$ cat src/rtl/mpu_dispatch_fetch_if.sv
// Signal bundle between the dispatch fetcher and its scheduler, map manager,
// instruction memory and thread unit. slave = fetcher view, master = environment view.
interface mpu_dispatch_fetch_if #(
  parameter int WIDTH_ID    = 8,
  parameter int WIDTH_ADDR  = 10,
  parameter int WIDTH_INSTR = 32
);
  logic                   I_Req_Dispatch;
  logic [WIDTH_ID-1:0]    I_ThreadID;
  logic                   O_Ack_Dispatch;
  logic                   O_Busy;
  logic                   O_Req_Lookup;
  logic [WIDTH_ID-1:0]    O_ThreadID_Ld;
  logic                   I_Ack_Lookup;
  logic [WIDTH_ADDR-1:0]  I_Address;
  logic [WIDTH_ADDR-1:0]  I_Length;
  logic                   O_IMem_Re;
  logic [WIDTH_ADDR-1:0]  O_IMem_Addr;
  logic [WIDTH_INSTR-1:0] I_IMem_Data;
  logic                   O_Valid;
  logic [WIDTH_INSTR-1:0] O_Instr;
  logic                   O_Last;
  logic [WIDTH_ID-1:0]    O_ThreadID;
  logic                   I_Ready;
  logic                   O_Done;
  logic                   O_Err;

  modport slave (
    input  I_Req_Dispatch, I_ThreadID, I_Ack_Lookup, I_Address, I_Length,
           I_IMem_Data, I_Ready,
    output O_Ack_Dispatch, O_Busy, O_Req_Lookup, O_ThreadID_Ld, O_IMem_Re,
           O_IMem_Addr, O_Valid, O_Instr, O_Last, O_ThreadID, O_Done, O_Err
  );

  modport master (
    output I_Req_Dispatch, I_ThreadID, I_Ack_Lookup, I_Address, I_Length,
           I_IMem_Data, I_Ready,
    input  O_Ack_Dispatch, O_Busy, O_Req_Lookup, O_ThreadID_Ld, O_IMem_Re,
           O_IMem_Addr, O_Valid, O_Instr, O_Last, O_ThreadID, O_Done, O_Err
  );
endinterface

$ cat src/rtl/mpu_dispatch_fetch.sv
// Dispatch-side fetcher: looks up a thread's program in the map manager and streams
// its instruction words to the thread unit through a credit-limited output FIFO.
//
// state  | meaning
// IDLE   | waiting for a dispatch request
// LOOKUP | lookup request held until the map manager acknowledges
// FETCH  | issuing instruction-memory reads while words remain
// DRAIN  | all reads issued; waiting for the last word to leave, then done
module mpu_dispatch_fetch #(
  parameter int WIDTH_ID    = 8,
  parameter int WIDTH_ADDR  = 10,
  parameter int WIDTH_INSTR = 32,
  parameter int DEPTH_FIFO  = 4
) (
  input logic                clock,
  input logic                reset,
  mpu_dispatch_fetch_if.slave bus
);
  localparam int PW = $clog2(DEPTH_FIFO);
  localparam int CW = PW + 1;

  typedef enum logic [1:0] {IDLE, LOOKUP, FETCH, DRAIN} state_t;

  state_t                  state;
  logic [WIDTH_ID-1:0]     thread_id;
  logic [WIDTH_ADDR-1:0]   addr;
  logic [WIDTH_ADDR-1:0]   remain;
  logic                    done;
  logic                    err;
  logic                    rd_valid;
  logic                    rd_last;

  logic [WIDTH_INSTR:0]    fifo_mem [DEPTH_FIFO];
  logic [PW-1:0]           wr_ptr;
  logic [PW-1:0]           rd_ptr;
  logic [CW-1:0]           count;

  logic                    accept;
  logic                    issue;
  logic                    push;
  logic                    pop;
  logic                    head_last;

  assign accept    = bus.I_Req_Dispatch & (state == IDLE);
  // A read is only issued when a FIFO slot is guaranteed for its return.
  assign issue     = (state == FETCH) && (remain != '0) &&
                     ((count + CW'(rd_valid)) < CW'(DEPTH_FIFO));
  assign push      = rd_valid;
  assign pop       = (count != '0) & bus.I_Ready;
  assign head_last = fifo_mem[rd_ptr][WIDTH_INSTR];

  always_ff @(posedge clock) begin
    if (push) begin
      fifo_mem[wr_ptr] <= {rd_last, bus.I_IMem_Data};
    end
  end

  always_ff @(posedge clock) begin
    if (reset) begin
      wr_ptr <= '0;
      rd_ptr <= '0;
      count  <= '0;
    end else begin
      if (push) begin
        wr_ptr <= wr_ptr + PW'(1);
      end
      if (pop) begin
        rd_ptr <= rd_ptr + PW'(1);
      end
      count <= count + CW'(push) - CW'(pop);
    end
  end

  always_ff @(posedge clock) begin
    if (reset) begin
      state     <= IDLE;
      thread_id <= '0;
      addr      <= '0;
      remain    <= '0;
      done      <= 1'b0;
      err       <= 1'b0;
      rd_valid  <= 1'b0;
      rd_last   <= 1'b0;
    end else begin
      rd_valid <= issue;
      rd_last  <= (remain == WIDTH_ADDR'(1));
      done     <= 1'b0;
      err      <= 1'b0;
      case (state)
        IDLE: begin
          if (accept) begin
            thread_id <= bus.I_ThreadID;
            state     <= LOOKUP;
          end
        end
        LOOKUP: begin
          if (bus.I_Ack_Lookup) begin
            addr   <= bus.I_Address;
            remain <= bus.I_Length;
            if (bus.I_Length == '0) begin
              done  <= 1'b1;
              err   <= 1'b1;
              state <= DRAIN;
            end else begin
              state <= FETCH;
            end
          end
        end
        FETCH: begin
          if (issue) begin
            addr   <= addr + WIDTH_ADDR'(1);
            remain <= remain - WIDTH_ADDR'(1);
            if (remain == WIDTH_ADDR'(1)) begin
              state <= DRAIN;
            end
          end
        end
        DRAIN: begin
          // Stay busy through the done cycle so no dispatch overlaps the pulse.
          if (done) begin
            state <= IDLE;
          end else if (pop && head_last) begin
            done <= 1'b1;
          end
        end
        default: state <= IDLE;
      endcase
    end
  end

  assign bus.O_Ack_Dispatch = accept;
  assign bus.O_Busy         = (state != IDLE);
  assign bus.O_Req_Lookup   = (state == LOOKUP);
  assign bus.O_ThreadID_Ld  = thread_id;
  assign bus.O_IMem_Re      = issue;
  assign bus.O_IMem_Addr    = addr;
  assign bus.O_Valid        = (count != '0);
  assign bus.O_Instr        = (count != '0) ? fifo_mem[rd_ptr][WIDTH_INSTR-1:0] : '0;
  assign bus.O_Last         = (count != '0) & head_last;
  assign bus.O_ThreadID     = thread_id;
  assign bus.O_Done         = done;
  assign bus.O_Err          = err;
endmodule

$ cat src/flat_wrapper.sv
// flat-port wrapper written by rule: the top's interface ports become plain ports
module mpu_dispatch_fetch_flat 
#(
  parameter int WIDTH_ID    = 8,
  parameter int WIDTH_ADDR  = 10,
  parameter int WIDTH_INSTR = 32,
  parameter int DEPTH_FIFO  = 4
)
  (clock, reset, bus_I_Req_Dispatch, bus_I_ThreadID, bus_I_Ack_Lookup, bus_I_Address, bus_I_Length, bus_I_IMem_Data, bus_I_Ready, bus_O_Ack_Dispatch, bus_O_Busy, bus_O_Req_Lookup, bus_O_ThreadID_Ld, bus_O_IMem_Re, bus_O_IMem_Addr, bus_O_Valid, bus_O_Instr, bus_O_Last, bus_O_ThreadID, bus_O_Done, bus_O_Err);
  mpu_dispatch_fetch_if #(.WIDTH_ID(WIDTH_ID), .WIDTH_ADDR(WIDTH_ADDR), .WIDTH_INSTR(WIDTH_INSTR)) bus_i ();
  input logic clock;
  input logic reset;
  input wire logic [$bits(bus_i.I_Req_Dispatch)-1:0] bus_I_Req_Dispatch;
  input wire logic [$bits(bus_i.I_ThreadID)-1:0] bus_I_ThreadID;
  input wire logic [$bits(bus_i.I_Ack_Lookup)-1:0] bus_I_Ack_Lookup;
  input wire logic [$bits(bus_i.I_Address)-1:0] bus_I_Address;
  input wire logic [$bits(bus_i.I_Length)-1:0] bus_I_Length;
  input wire logic [$bits(bus_i.I_IMem_Data)-1:0] bus_I_IMem_Data;
  input wire logic [$bits(bus_i.I_Ready)-1:0] bus_I_Ready;
  output wire logic [$bits(bus_i.O_Ack_Dispatch)-1:0] bus_O_Ack_Dispatch;
  output wire logic [$bits(bus_i.O_Busy)-1:0] bus_O_Busy;
  output wire logic [$bits(bus_i.O_Req_Lookup)-1:0] bus_O_Req_Lookup;
  output wire logic [$bits(bus_i.O_ThreadID_Ld)-1:0] bus_O_ThreadID_Ld;
  output wire logic [$bits(bus_i.O_IMem_Re)-1:0] bus_O_IMem_Re;
  output wire logic [$bits(bus_i.O_IMem_Addr)-1:0] bus_O_IMem_Addr;
  output wire logic [$bits(bus_i.O_Valid)-1:0] bus_O_Valid;
  output wire logic [$bits(bus_i.O_Instr)-1:0] bus_O_Instr;
  output wire logic [$bits(bus_i.O_Last)-1:0] bus_O_Last;
  output wire logic [$bits(bus_i.O_ThreadID)-1:0] bus_O_ThreadID;
  output wire logic [$bits(bus_i.O_Done)-1:0] bus_O_Done;
  output wire logic [$bits(bus_i.O_Err)-1:0] bus_O_Err;
  assign bus_i.I_Req_Dispatch = bus_I_Req_Dispatch;
  assign bus_i.I_ThreadID = bus_I_ThreadID;
  assign bus_i.I_Ack_Lookup = bus_I_Ack_Lookup;
  assign bus_i.I_Address = bus_I_Address;
  assign bus_i.I_Length = bus_I_Length;
  assign bus_i.I_IMem_Data = bus_I_IMem_Data;
  assign bus_i.I_Ready = bus_I_Ready;
  assign bus_O_Ack_Dispatch = bus_i.O_Ack_Dispatch;
  assign bus_O_Busy = bus_i.O_Busy;
  assign bus_O_Req_Lookup = bus_i.O_Req_Lookup;
  assign bus_O_ThreadID_Ld = bus_i.O_ThreadID_Ld;
  assign bus_O_IMem_Re = bus_i.O_IMem_Re;
  assign bus_O_IMem_Addr = bus_i.O_IMem_Addr;
  assign bus_O_Valid = bus_i.O_Valid;
  assign bus_O_Instr = bus_i.O_Instr;
  assign bus_O_Last = bus_i.O_Last;
  assign bus_O_ThreadID = bus_i.O_ThreadID;
  assign bus_O_Done = bus_i.O_Done;
  assign bus_O_Err = bus_i.O_Err;
  mpu_dispatch_fetch #(.WIDTH_ID(WIDTH_ID), .WIDTH_ADDR(WIDTH_ADDR), .WIDTH_INSTR(WIDTH_INSTR), .DEPTH_FIFO(DEPTH_FIFO)) u_core (.clock(clock), .reset(reset), .bus(bus_i));
endmodule
$ cat config.mk
export PLATFORM = ihp-sg13g2
export DESIGN_NAME = mpu_dispatch_fetch_flat
export DESIGN_NICKNAME = d
export VERILOG_FILES = /design/src/rtl/mpu_dispatch_fetch_if.sv /design/src/rtl/mpu_dispatch_fetch.sv /design/src/flat_wrapper.sv
export SDC_FILE = /design/constraint.sdc
export NUM_CORES = 1
export LEC_CHECK = 0
export ABC_AREA = 1
export ABC_CLOCK_PERIOD_IN_PS = 1410
export CAP_MARGIN = 20
export CORE_ASPECT_RATIO = 0.6
export CORE_MARGIN = 20
export CORE_UTILIZATION = 25
export DETAILED_ROUTE_END_ITERATION = 12
export DONT_BUFFER_PORTS = 1
export SETUP_SLACK_MARGIN = 0.15
export SLEW_MARGIN = 20
export SYNTH_ARGS = -nofsm -noshare
export SYNTH_HDL_FRONTEND = slang
export SYNTH_SLANG_ARGS = --single-unit
$ cat constraint.sdc
create_clock -name clock -period 1.41 [get_ports clock]
set_input_delay 0.282 -clock clock [delete_from_list [all_inputs] [get_ports clock]]
set_output_delay 0.282 -clock clock [all_outputs]
set_load 0.05 [all_outputs]
## Word-level counts from Yosys, hierarchy flattened

Memory sizes are Yosys's and may differ from the RTL's. A register that Yosys moved wholly into a read port is not among the register bits.
Cells that the tools add are included.

- Output and inout port bits: 66
- Logic and storage cells: 68
- Memory bits (writable): 132
- Memories kept: 1
- Bits in registers: 41

Memories:

| name | depth | width | read ports | clocked after memory_dff | write ports | RTL line | RTL |
|---|---|---|---|---|---|---|---|
| u_core.fifo_mem | 4 | 33 | 1 | 1 | 1 | mpu_dispatch_fetch.sv:33 | `logic [WIDTH_INSTR:0] fifo_mem [DEPTH_FIFO];` |

- Eq/ne operators: 9
- Order comparisons: 1
- Reductions and logical operators: 13
- Add/subtract/negate cells: 6
- Multiplexer cells: 23
- Bitwise operators: 4

Operators with widths:

| kind | number |
|---|---|
| 10-bit 2-to-1 mux | 4 |
| 10-bit one-hot mux with 2 select lines | 2 |
| 32-bit 2-to-1 mux | 1 |
| 2-bit 2-to-1 mux | 7 |
| 10-bit by 1-bit adder with 10-bit output, second input constant | 1 |
| 10-bit by 1-bit == test with 1-bit output, second input constant | 1 |
| 10-bit logical NOT | 1 |
| 10-bit nonzero test | 1 |
| 10-bit by 1-bit subtractor with 10-bit output, second input constant | 1 |
| 2-bit one-hot mux with 4 select lines | 1 |
| 1-bit 2-to-1 mux | 7 |
| 2-bit != test, second input constant | 3 |
| 5-bit AND reduction | 1 |
| 2-bit by 1-bit adder with 2-bit output, second input constant | 2 |
| 2-bit == test, second input constant | 2 |
| 2-bit by 1-bit != test with 1-bit output, second input constant | 2 |
| 2-bit nonzero test | 2 |
| 3-bit by 1-bit adder with 3-bit output | 1 |
| 1-bit AND | 3 |
| 1-bit logical AND | 3 |
| 3-bit < comparator, second input constant | 1 |
| 3-bit AND reduction | 1 |
| 3-bit nonzero test | 1 |
| 3-bit by 1-bit subtractor with 3-bit output | 1 |
| 6 further kinds | 6 |

## Logic depth before layout (Yosys ltp)

Gate-level depths: netlist of run 1.

- Depth in word-level cells: 6
- Gate-level depth with buffers: 10
- Gate-level depth less buffers: 9

## Worst setup path after synthesis of run 1

Ideal clock, no wire load.

- Path kind: reg2reg
- From: register u_core.state[0]
- To: register u_core.addr[8], in the netlist u_core.bus.O_IMem_Addr[8]
- Data required time: 1.287 ns
- Arrival time: 1.206 ns
- Clock period less this slack: 1.329 ns
- Slack: 0.081 ns
- Buffers on the path: 2
- Stages on the path, launching flop included: 10
- Cells stage by stage: dfrbpq_1 > inv_1 > nor2_1 > inv_1 > nor2_1 > nand2b_2 > buf_8 > buf_16 > o21ai_1 > a21oi_2

RTL lines:

| what | RTL line | RTL |
|---|---|---|
| start, declared | mpu_dispatch_fetch.sv:24 | `state_t state;` |
| start signal, assigned | mpu_dispatch_fetch.sv:76 | `state <= IDLE;` |
| start signal, assigned | mpu_dispatch_fetch.sv:93 | `state <= LOOKUP;` |
| start signal, assigned | mpu_dispatch_fetch.sv:103 | `state <= DRAIN;` |
| 2-bit by 1-bit == test with 1-bit output (*) | n/a |  |
| via bus_O_Req_Lookup | flat_wrapper.sv:22 | `output wire logic [$bits(bus_i.O_Req_Lookup)-1:0] bus_O_Req_Lookup;` |
| 2-bit != test (no line) / 2-bit nonzero test (equally long branches) | n/a |  |
| 3-bit AND reduction (no line) | n/a |  |
| end signal, assigned | mpu_dispatch_fetch.sv:98 | `addr <= bus.I_Address;` |
| end signal, assigned | mpu_dispatch_fetch.sv:111 | `addr <= addr + WIDTH_ADDR'(1);` |
| end, declared | mpu_dispatch_fetch.sv:26 | `logic [WIDTH_ADDR-1:0] addr;` |

The timed path passes the listed nets; every way through them passes the cells marked *.
A chain may end at the register's enable or synchronous reset.

==> reports/metrics.json, run 1 <==
{
  "run_status": {"value": "finished with violations"},
  "violated_checks": {"value": "max-fanout violations, negative setup slack"},
  "ff2ff_setup_slack": {"value": 0.02, "unit": "ns"},
  "post_synth_most_frequent_cells": {"value": "175 x dfrbpq_1, 165 x o21ai_1, 138 x a21oi_1"},
  "worst_hold_path_startpoint": {"value": "reset"},
  "fp-row-count": {"value": 50},
  "layout.filler_cells": {"value": 3777},
  "clockBufferDepth": {"value": 3},
  "unrepaired_setup_endpoints_after_global_routing": {"value": "true"},
  "timing.critical_path.mode_cell": {"value": "buf_16"},
  "critical_path.reg2reg.endpoint": {"value": "u_core.count[2]"},
  "fanout_violations": {"value": 1},
  "path_delay_family": {"value": "buffers and inverters"},
  "p_int": {"value": 18.1, "unit": "mW"},
  "flip_flop_and_latch_count_after_synthesis": {"value": 175},
  "hold_violations": {"value": 0},
  "dpl_cell_area": {"value": 18400, "unit": "um2"},
  "antenna_found_initial": {"value": 0},
  "path_class": {"value": "flip-flop to output port"},
  "cp.arrival": {"value": 1.15, "unit": "ns"},
  "power_switching": {"value": 7.45, "unit": "mW"},
  "setup_slack": {"value": -0.0242, "unit": "ns"},
  "synth_top_area_frac": {"value": 0.546},
  "launch_instance_of_the_worst_register_to_register_path": {"value": "u_core.count[1]"},
  "numPlacedInstances": {"value": 1292},
  "port-buffer-count": {"value": 0},
  "synthDominantAreaCellType": {"value": "dfrbpq_1"},
  "maxSlewViolCount": {"value": 0},
  "required": {"value": 1.13, "unit": "ns"},
  "dieWidth": {"value": 363, "unit": "um"},
  "worst_path_max_delay_cell": {"value": "dfrbpq_2"},
  "power.clock.fraction": {"value": 0.277},
  "path_cells": {"value": "inv_4 > buf_16 > buf_16 > buf_16 > a21oi_2 > o21ai_1 > a21oi_2 > buf_8"},
  "layout.area.seq": {"value": 8590, "unit": "um2"},
  "final_core_utilization": {"value": 0.370},
  "multi_input_gate_area": {"value": 6230, "unit": "um2"},
  "die_area": {"value": 85000, "unit": "um2"},
  "fmax": {"value": 697, "unit": "MHz"},
  "number_of_ports_placed_on_the_die_boundary": {"value": 131},
  "timing.hold.worst_path_depth": {"value": 1},
  "leakagePower": {"value": 2610, "unit": "nW"},
  "crit_path_start_kind": {"value": "flip-flop"},
  "final_net_count": {"value": 1455},
  "finClkSkew": {"value": 0.0102, "unit": "ns"},
  "fp.coreArea": {"value": 61100, "unit": "um2"},
  "layout.cells.non_filler": {"value": 1403},
  "grt_first_pass_wirelength": {"value": 52500, "unit": "um"},
  "tritoncts": {"value": "built"},
  "post-layout-total-power": {"value": 25.5, "unit": "mW"},
  "fin_area": {"value": 22600, "unit": "um2"},
  "global_route.usage.total": {"value": 0.0527},
  "most_common_cell_in_the_netlist": {"value": "dfrbpq_1"},
  "seqPwrFrac": {"value": 0.355},
  "critical_path_buf_inv_count": {"value": 5},
  "post_synth_inst_count": {"value": 1027},
  "route.vias.total": {"value": 7426},
  "path_clk_slew": {"value": 0.02, "unit": "ns"},
  "worst_slew_margin_rel": {"value": 0.817},
  "cts_hold_buffers": {"value": 0},
  "synth_sequential_area_ratio": {"value": 0.546},
  "vias_in_the_first_global_route": {"value": 7794},
  "highest_fanout_seen_on_the_critical_path": {"value": 8},
  "htree_levels": {"value": 5},
  "combPwrFrac": {"value": 0.368},
  "drive_above_1_share": {"value": 0.200},
  "antennaDiodeCount": {"value": 0},
  "detailedPlacementHpwl": {"value": 25000, "unit": "um"},
  "timing.final.setup_violations": {"value": 4},
  "synth_area_per_cell": {"value": 15.3, "unit": "um2"},
  "ant_nets": {"value": 0},
  "ys_types": {"value": 34},
  "slowest_delay": {"value": 0.20, "unit": "ns"},
  "grt_max_degree": {"value": 18},
  "maxCapViolations": {"value": 0},
  "total_neg_setup_slack": {"value": -0.0448, "unit": "ns"},
  "routabilityCongestion": {"value": 0.477},
  "initial_standard_cell_utilization_of_the_core": {"value": 0.257},
  "globalRoute.totalOverflow": {"value": 0},
  "clock_sink_count": {"value": 175},
  "numCtsBuffers": {"value": 49},
  "synth-warning-count": {"value": 1},
  "avgRoutedWirePerCell": {"value": 24.4, "unit": "um"},
  "post_route_minimum_period": {"value": 1.43, "unit": "ns"},
  "ys_dominant_reg_cell": {"value": "dfrbpq_1"},
  "layout-area-overhead-vs-synth": {"value": 43.9, "unit": "%"},
  "cts.root.buffer_cell": {"value": "buf_16"},
  "clock_latency": {"value": 0.29, "unit": "ns"},
  "post-route-drc-count": {"value": 0},
  "detail_route.vias_per_cell": {"value": 5.29},
  "syn_area": {"value": 15700, "unit": "um2"},
  "tapcell.inserted": {"value": 0},
  "switching_share": {"value": 0.292},
  "vertical_die_dimension": {"value": 234, "unit": "um"},
  "vdd_drop_max": {"value": 19.7, "unit": "mV"},
  "drt_first_iter_violations": {"value": 261},
  "hp-class": {"value": "primary input to flip-flop"},
  "power_density": {"value": 1130, "unit": "nW/um2"},
  "cp-end-kind": {"value": "output port"},
  "period_share": {"value": 1.02},
  "detail_route.first_pass.iterations": {"value": 4},
  "leading_post_synthesis_cells_by_cell_area": {"value": "dfrbpq_1 55%, o21ai_1 9.5%, a21oi_1 8.0%"},
  "slew_worst_pin": {"value": 0.459, "unit": "ns"},
  "drt-total-wl": {"value": 34200, "unit": "um"},
  "timing.reg2reg.worst_path_depth": {"value": 15},
  "timing.hold.worst_endpoint": {"value": "u_core.remain[6]"}
}
## power by group through the flow
| stage | logic [mW] | clock network, mW | registers, mW |
|---|---|---|---|
| after floorplan | 4.51 | 0 | 9.00 |
| after global placement | 7.32 | 0 | 9.03 |
| after detailed placement | 7.41 | 0 | 9.06 |
| after CTS | 8.14 | 7.19 | 9.04 |
| after global routing | 10.1 | 7.42 | 9.16 |
| final | 9.39 | 7.07 | 9.05 |
## area by class of cell
class                           instances  area share
Clock inverter                         15     0.00362
Tie cell                              175      0.0563
Timing Repair Buffer                  212       0.158
Clock buffer                           49      0.0985
Multi-Input combinational cell        670       0.276
Inverter                              107      0.0274
Sequential cell                       175       0.380
## through the flow
step           hold slack (ns)  worst slack [ns]
2_1_floorplan            0.266             0.167
3_3_place_gp             0.275            0.0713
3_5_place_dp             0.279            0.0206
4_1_cts                 0.0332           -0.0323
5_1_grt                 0.0331            -0.109
6_report                0.0457           -0.0242
## kinds of logic (layout without fill, tap and decap cells)
family	count (synthesis)	count (layout)	synth area share
flops	175	175	0.546
buf+inv	181	383	0.0800
simple gates	356	356	0.188
xor+xnor	5	5	0.00463
other cells	1	175	0.000463
compound gates	309	309	0.180
## sequential cells by signal, summed over array words and instances, names as in the netlist, named ones only
register,count
u_core.state,2
u_core.fifo_mem,132
u_core.bus.O_Done,1
u_core.wr_ptr,2
u_core.bus.O_Err,1
u_core.remain,10
u_core.bus.O_IMem_Addr,10
u_core.count,3
u_core.rd_ptr,2
u_core.bus.O_ThreadID,8
u_core.push,1
u_core.rd_last,1
## cells in the final DEF (no fill, tap or decap), types with 13 or more instances in the layout
master    synthesis  layout
a21oi_1         138      78
a21oi_2           3      63
buf_1            59      93
buf_16            2      74
buf_2            10      26
buf_8             1      59
dfrbpq_1        175     166
inv_1           103     110
nand2_1         135     127
nand2_2           5      13
nand2b_1         70      70
nand3_1          42      42
nor2_1           67      63
o21ai_1         165     165
tiehi             1     175
## worst max path at each step
stage	start	end	slack (ns)	cells past startpoint
finish	flip-flop	bus_O_Instr[7]	-0.02	8
detailed placement	flip-flop	bus_O_Instr[7]	0.02	7
global route	flip-flop	bus_O_Instr[13]	-0.11	8
global placement	flip-flop	bus_O_Instr[7]	0.07	7
CTS	flip-flop	bus_O_Instr[7]	-0.03	8
floorplan	u_core.bus.O_IMem_Addr[0]	u_core.bus.O_IMem_Addr[9]	0.17	9
## timing repair
action                                  4_1_cts  5_1_grt
resized for setup                            81      117
setup buffers                                25       22
pin swaps                                    41       43
endpoints found under the hold margin         0        0
endpoints found under the setup margin       42       97
## metal layers
layer / global-route usage / wire, um
Metal2: 0.130 / 19000
Metal3: 0.0851 / 14700
Metal4: 0.000503 / 505
Metal5: 0 / 0
Note: power is estimated with default switching activity, not from simulation.
==> run 2, diff against run 1 <==
Settings changed: PLACE_DENSITY_LB_ADDON set to 0.1, TNS_END_PERCENT set to 1.
==> run 2 against run 1 <==
  * Count of clock-buffer cells in the layout unchanged
  * The flow still finishes with violations (max-fanout violations, negative setup slack)
  * Clock power about the same
  * First-iteration DRC count down 17%
  * Sequential cell count unchanged
  * Critical path type is now flip-flop to flip-flop
  * Utilization down 1.8 points
  * Highest routed layer is now Metal5
==> reports/metrics.json, run 2 (synthesized netlist as in run 1, its figures left out) <==
{
  "run_status": {"value": "finished with violations"},
  "violated_checks": {"value": "max-fanout violations, negative setup slack"},
  "detail_route.vias_per_cell": {"value": 5.29},
  "period_share": {"value": 1.07},
  "setup_slack": {"value": -0.103, "unit": "ns"},
  "multi_input_gate_area": {"value": 6090, "unit": "um2"},
  "setup.worst_path.start": {"value": "u_core.remain[3]"},
  "vdd_drop_max": {"value": 14.4, "unit": "mV"},
  "clockBufferDepth": {"value": 3},
  "path_clk_slew": {"value": 0.02, "unit": "ns"},
  "fp.coreArea": {"value": 61100, "unit": "um2"},
  "vias_in_the_first_global_route": {"value": 7900},
  "maxSlewViolCount": {"value": 0},
  "detail_route.first_pass.iterations": {"value": 4},
  "tapcell.inserted": {"value": 0},
  "slew_worst_pin": {"value": 0.449, "unit": "ns"},
  "number_of_ports_placed_on_the_die_boundary": {"value": 131},
  "path_class": {"value": "flip-flop to flip-flop"},
  "drt-total-wl": {"value": 35200, "unit": "um"},
  "critical_path.reg2reg.endpoint": {"value": "u_core.state[0]"},
  "final_net_count": {"value": 1443},
  "detailedPlacementHpwl": {"value": 27000, "unit": "um"},
  "hp-class": {"value": "primary input to flip-flop"},
  "port-buffer-count": {"value": 0},
  "dpl_cell_area": {"value": 18300, "unit": "um2"},
  "maxCapViolations": {"value": 0},
  "timing.final.setup_violations": {"value": 1},
  "avgRoutedWirePerCell": {"value": 25.3, "unit": "um"},
  "numCtsBuffers": {"value": 49},
  "worstSetupEndpoint": {"value": "u_core.state[0]"},
  "power_density": {"value": 1130, "unit": "nW/um2"},
  "fin_area": {"value": 21500, "unit": "um2"},
  "layout-area-overhead-vs-synth": {"value": 37.0, "unit": "%"},
  "drt_first_iter_violations": {"value": 216},
  "fmax": {"value": 661, "unit": "MHz"},
  "detail_route.wirelength.metal2": {"value": 17400, "unit": "um"},
  "route.vias.total": {"value": 7353},
  "post-route-drc-count": {"value": 0},
  "antenna_found_initial": {"value": 0},
  "htree_levels": {"value": 5},
  "hold_violations": {"value": 0},
  "routabilityCongestion": {"value": 0.470},
  "final_common_cell": {"value": "tiehi"},
  "finClkSkew": {"value": 0.0163, "unit": "ns"},
  "grt_first_pass_wirelength": {"value": 53800, "unit": "um"},
  "timing.reg2reg.worst_path_depth": {"value": 15},
  "required": {"value": 1.58, "unit": "ns"},
  "cp.arrival": {"value": 1.68, "unit": "ns"},
  "layout.filler_cells": {"value": 3975},
  "clock_sink_count": {"value": 175},
  "highest_fanout_seen_on_the_critical_path": {"value": 2},
  "worst_slew_margin_rel": {"value": 0.821},
  "drive_above_1_share": {"value": 0.173},
  "crit_path_start_kind": {"value": "flip-flop"},
  "ant_nets": {"value": 0},
  "total_neg_setup_slack": {"value": -0.103, "unit": "ns"},
  "metal4_wirelength": {"value": 298, "unit": "um"},
  "cp-end-kind": {"value": "flip-flop"},
  "final_core_utilization": {"value": 0.352},
  "post_route_minimum_period": {"value": 1.51, "unit": "ns"},
  "layout.cells.non_filler": {"value": 1391},
  "wl_metal3": {"value": 17500, "unit": "um"},
  "most_frequent_cells_in_the_layout": {"value": "175 x tiehi, 166 x dfrbpq_1, 165 x o21ai_1"},
  "die_area": {"value": 85000, "unit": "um2"},
  "tritoncts": {"value": "built"},
  "max_reg_flops": {"value": 132},
  "pre_cts_slack": {"value": 0.105, "unit": "ns"},
  "unrepaired_setup_endpoints_after_global_routing": {"value": "true"},
  "fp-row-count": {"value": 50},
  "fin_hold_ws": {"value": 0.0440, "unit": "ns"},
  "layout.area.seq": {"value": 8590, "unit": "um2"},
  "fanout_violations": {"value": 1},
  "post-layout-total-power": {"value": 24.3, "unit": "mW"},
  "registers.top_by_ff_count": {"value": "u_core.fifo_mem"},
  "initial_standard_cell_utilization_of_the_core": {"value": 0.257},
  "global_route.usage.total": {"value": 0.0553},
  "vertical_die_dimension": {"value": 234, "unit": "um"},
  "ff2ff_setup_slack": {"value": -0.10, "unit": "ns"},
  "clock_latency": {"value": 0.30, "unit": "ns"},
  "numPlacedInstances": {"value": 1307},
  "launch_instance_of_the_worst_register_to_register_path": {"value": "u_core.remain[3]"},
  "leakagePower": {"value": 2620, "unit": "nW"},
  "globalRoute.totalOverflow": {"value": 0},
  "dieWidth": {"value": 363, "unit": "um"},
  "antennaDiodeCount": {"value": 0},
  "grt_max_degree": {"value": 18},
  "cts.root.buffer_cell": {"value": "buf_16"}
}
## run 2: cell types whose count changed in the layout (fill, tap and decap cells not counted), sizes merged
cell  before  now
buf      261  249
## run 2: layout make-up
| class | count | area share |
|---|---|---|
| Sequential cell | 175 | 0.400 |
| Multi-Input combinational cell | 670 | 0.283 |
| Timing Repair Buffer | 200 | 0.122 |
| Clock buffer | 49 | 0.103 |
| Tie cell | 175 | 0.0591 |
| Inverter | 107 | 0.0292 |
| Clock inverter | 15 | 0.00380 |
## run 2: metal layers
| metal | vias to the layer above | track usage | share of wire |
|---|---|---|---|
| Metal4 | 2 | 0 | 0.0085 |
| Metal3 | 41 | 0.104 | 0.50 |
| Metal5 | - | 0 | 0.00020 |
| Metal2 | 3280 | 0.118 | 0.49 |
| Metal1 | 4030 | - | - |
## run 2: worst min path at each step
| stage | startpoint | endpoint | cells after the start |
|---|---|---|---|
| 6_report | reset | u_core.remain[6] | 1 |
| 5_1_grt | reset | u_core.remain[6] | 1 |
| 4_1_cts | reset | u_core.remain[6] | 1 |
| 3_5_place_dp | u_core.fifo_mem[0][1] | u_core.fifo_mem[0][1] | 2 |
| 3_3_place_gp | u_core.fifo_mem[0][12] | u_core.fifo_mem[0][12] | 2 |
| 2_1_floorplan | u_core.fifo_mem[0][0] | u_core.fifo_mem[0][0] | 2 |
## run 2: repair_timing
action	4_1_cts	5_1_grt
cloned	0	0
pin swaps	36	27
hold buffers	0	0
resized for setup	111	37
setup buffers	20	0
setup endpoints to repair	40	58
## run 2: critical path: stages (launching register included)
cell and delay [ns]:
dfrbpq_2 0.19, inv_4 0.03, nand3_1 0.11, buf_1 0.10, buf_1 0.06, buf_1 0.06
buf_1 0.07, buf_1 0.07, buf_1 0.07, buf_1 0.06, buf_2 0.07, nor2_2 0.08
nand3_1 0.12, o21ai_1 0.13, nand2b_1 0.10, a21oi_2 0.07
## run 2: power breakdown
group	internal, mW	switching, mW	total (mW)
Combinational	3.74	4.63	8.37
Clock	5.06	2.00	7.07
Sequential	8.37	0.538	8.90
Total	17.2	7.17	24.3
==> run 3, diff against run 2 <==
Settings changed: ABC_CLOCK_PERIOD_IN_PS 1410 to 1850, REMOVE_ABC_BUFFERS set to 1.
Clock period 1.41 ns to 1.85 ns, I/O delays scaled along.
==> run 3 against run 2 <==
  * Die area stayed put
  * Design area is 5.1% lower
  * Largest power group unchanged
  * The flow finishes with violations (max-fanout violations)
  * Sequential share of layout area is 2.1 points higher
  * Via count is 3.0% lower
  * Sequential power is 22% lower
==> reports/metrics.json, run 3 (synthesized netlist as in run 1, its figures left out) <==
{
  "layout-area-overhead-vs-synth": {"value": 30.0, "unit": "%"},
  "fmax": {"value": 623, "unit": "MHz"},
  "drt-total-wl": {"value": 34900, "unit": "um"},
  "highest_fanout_seen_on_the_critical_path": {"value": 7},
  "cts_hold_buffers": {"value": 0},
  "fp-row-count": {"value": 50},
  "crit_path_start_kind": {"value": "flip-flop"},
  "pre_cts_slack": {"value": 0.309, "unit": "ns"},
  "highest-signal-layer": {"value": "Metal4"},
  "detailedPlacementHpwl": {"value": 26800, "unit": "um"},
  "critical_path_buf_inv_count": {"value": 4},
  "worst_path_max_delay_cell": {"value": "dfrbpq_2"},
  "required": {"value": 1.48, "unit": "ns"},
  "cts.root.buffer_cell": {"value": "buf_16"},
  "antenna_found_initial": {"value": 0},
  "vdd_drop_max": {"value": 17.5, "unit": "mV"},
  "maxCapViolations": {"value": 0},
  "grt_max_degree": {"value": 18},
  "power_density": {"value": 864, "unit": "nW/um2"},
  "port-buffer-count": {"value": 0},
  "avgRoutedWirePerCell": {"value": 26.1, "unit": "um"},
  "unrepaired_setup_endpoints_after_global_routing": {"value": "true"},
  "tapcell.inserted": {"value": 0},
  "launch_instance_of_the_worst_register_to_register_path": {"value": "u_core.remain[0]"},
  "period_share": {"value": 0.868},
  "final_common_cell": {"value": "tiehi"},
  "wl_metal3": {"value": 17200, "unit": "um"},
  "path_cells": {"value": "inv_4 > buf_8 > buf_1 > a21oi_1 > o21ai_1 > a21oi_1 > buf_8"},
  "registers.top_by_ff_count": {"value": "u_core.fifo_mem"},
  "slew_worst_pin": {"value": 0.452, "unit": "ns"},
  "maxSlewViolCount": {"value": 0},
  "clockBufferDepth": {"value": 3},
  "violated_checks": {"value": "max-fanout violations"},
  "global_route.usage.total": {"value": 0.0552},
  "worst_slew_margin_rel": {"value": 0.820},
  "post_route_minimum_period": {"value": 1.61, "unit": "ns"},
  "setup_slack": {"value": 0.244, "unit": "ns"},
  "final_net_count": {"value": 1388},
  "tritoncts": {"value": "built"},
  "total_neg_setup_slack": {"value": 0, "unit": "ns"},
  "die_area": {"value": 85000, "unit": "um2"},
  "leakagePower": {"value": 2670, "unit": "nW"},
  "grt_first_pass_wirelength": {"value": 53500, "unit": "um"},
  "vias_in_the_first_global_route": {"value": 7604},
  "layout.filler_cells": {"value": 4030},
  "ant_nets": {"value": 0},
  "slowest_delay": {"value": 0.22, "unit": "ns"},
  "fin_hold_ws": {"value": 0.129, "unit": "ns"},
  "fanout_violations": {"value": 1},
  "most_frequent_cells_in_the_layout": {"value": "175 x tiehi, 174 x dfrbpq_1, 165 x o21ai_1"},
  "post-route-drc-count": {"value": 0},
  "fp.coreArea": {"value": 61100, "unit": "um2"},
  "clock_sink_count": {"value": 175},
  "route.vias.total": {"value": 7130},
  "numCtsBuffers": {"value": 49},
  "detail_route.first_pass.iterations": {"value": 4},
  "globalRoute.totalOverflow": {"value": 0},
  "dieWidth": {"value": 363, "unit": "um"},
  "path_clk_slew": {"value": 0.02, "unit": "ns"},
  "metal4_wirelength": {"value": 160, "unit": "um"},
  "detail_route.wirelength.metal2": {"value": 17500, "unit": "um"},
  "cp-end-kind": {"value": "output port"},
  "drt_first_iter_violations": {"value": 241},
  "path_delay_family": {"value": "buffers and inverters"},
  "detail_route.vias_per_cell": {"value": 5.34},
  "cp.arrival": {"value": 1.24, "unit": "ns"},
  "initial_standard_cell_utilization_of_the_core": {"value": 0.257},
  "worst_hold_path_startpoint": {"value": "reset"},
  "routabilityCongestion": {"value": 0.472},
  "max_reg_flops": {"value": 132},
  "htree_levels": {"value": 5},
  "layout.area.seq": {"value": 8570, "unit": "um2"},
  "clock_latency": {"value": 0.29, "unit": "ns"},
  "path_class": {"value": "flip-flop to output port"},
  "drive_above_1_share": {"value": 0.116},
  "hold_violations": {"value": 0},
  "post-layout-total-power": {"value": 17.6, "unit": "mW"},
  "run_status": {"value": "finished with violations"},
  "finClkSkew": {"value": 0.00541, "unit": "ns"},
  "antennaDiodeCount": {"value": 0},
  "timing.final.setup_violations": {"value": 0},
  "vertical_die_dimension": {"value": 234, "unit": "um"},
  "number_of_ports_placed_on_the_die_boundary": {"value": 131},
  "multi_input_gate_area": {"value": 5900, "unit": "um2"},
  "hp-class": {"value": "primary input to flip-flop"}
}
## run 3: cell count changes in the layout (fill, tap and decap cells not counted), sizes merged
cell	change
buf	-55
## run 3: final timing paths
path | endpoint | slack [ns] | cells after the start
worst max-delay path | bus_O_Instr[14] | 0.24 | 7
worst min-delay path | u_core.remain[6] | 0.13 | 1
worst max register to register | u_core.remain[7] | 0.31 | 11
worst min register to register | u_core.fifo_mem[1][2] | 0.28 | 2
## run 3: cell type report
type,instances,share of cell area
multi-input cells,670,0.289
repair buffers,145,0.0857
clock buffers,49,0.109
inverters,107,0.0295
tie cells,175,0.0623
flip-flops and latches,175,0.420
clock inverters,15,0.00400
## run 3: report_power, final
part	switching, mW	total [mW]	internal, mW
clock network	1.52	5.38	3.86
registers	0.608	6.97	6.36
logic	3.08	5.27	2.19
## run 3: metal layers
metal   global-route usage  up-vias
Metal1                   -     3924
Metal2               0.119     3174
Metal3               0.103       32
Metal4                   0        0
Metal5                   0        -
## run 3: metrics by stage
stage | utilization | cells | instance area (um2)
after floorplan | - | 1127 | 16300
after global placement | 0.294 | 1267 | 17900
after detailed placement | 0.294 | 1267 | 17900
after CTS | 0.333 | 1334 | 20300
after global routing | 0.334 | 1336 | 20400
final | 0.334 | 1336 | 20400
## run 3: repair_timing
| item | 4_1_cts | 5_1_grt |
|---|---|---|
| pin swaps | 1 | 1 |
| resized for setup | 16 | 16 |
| setup buffers | 3 | 2 |
| setup endpoints to repair | 35 | 32 |
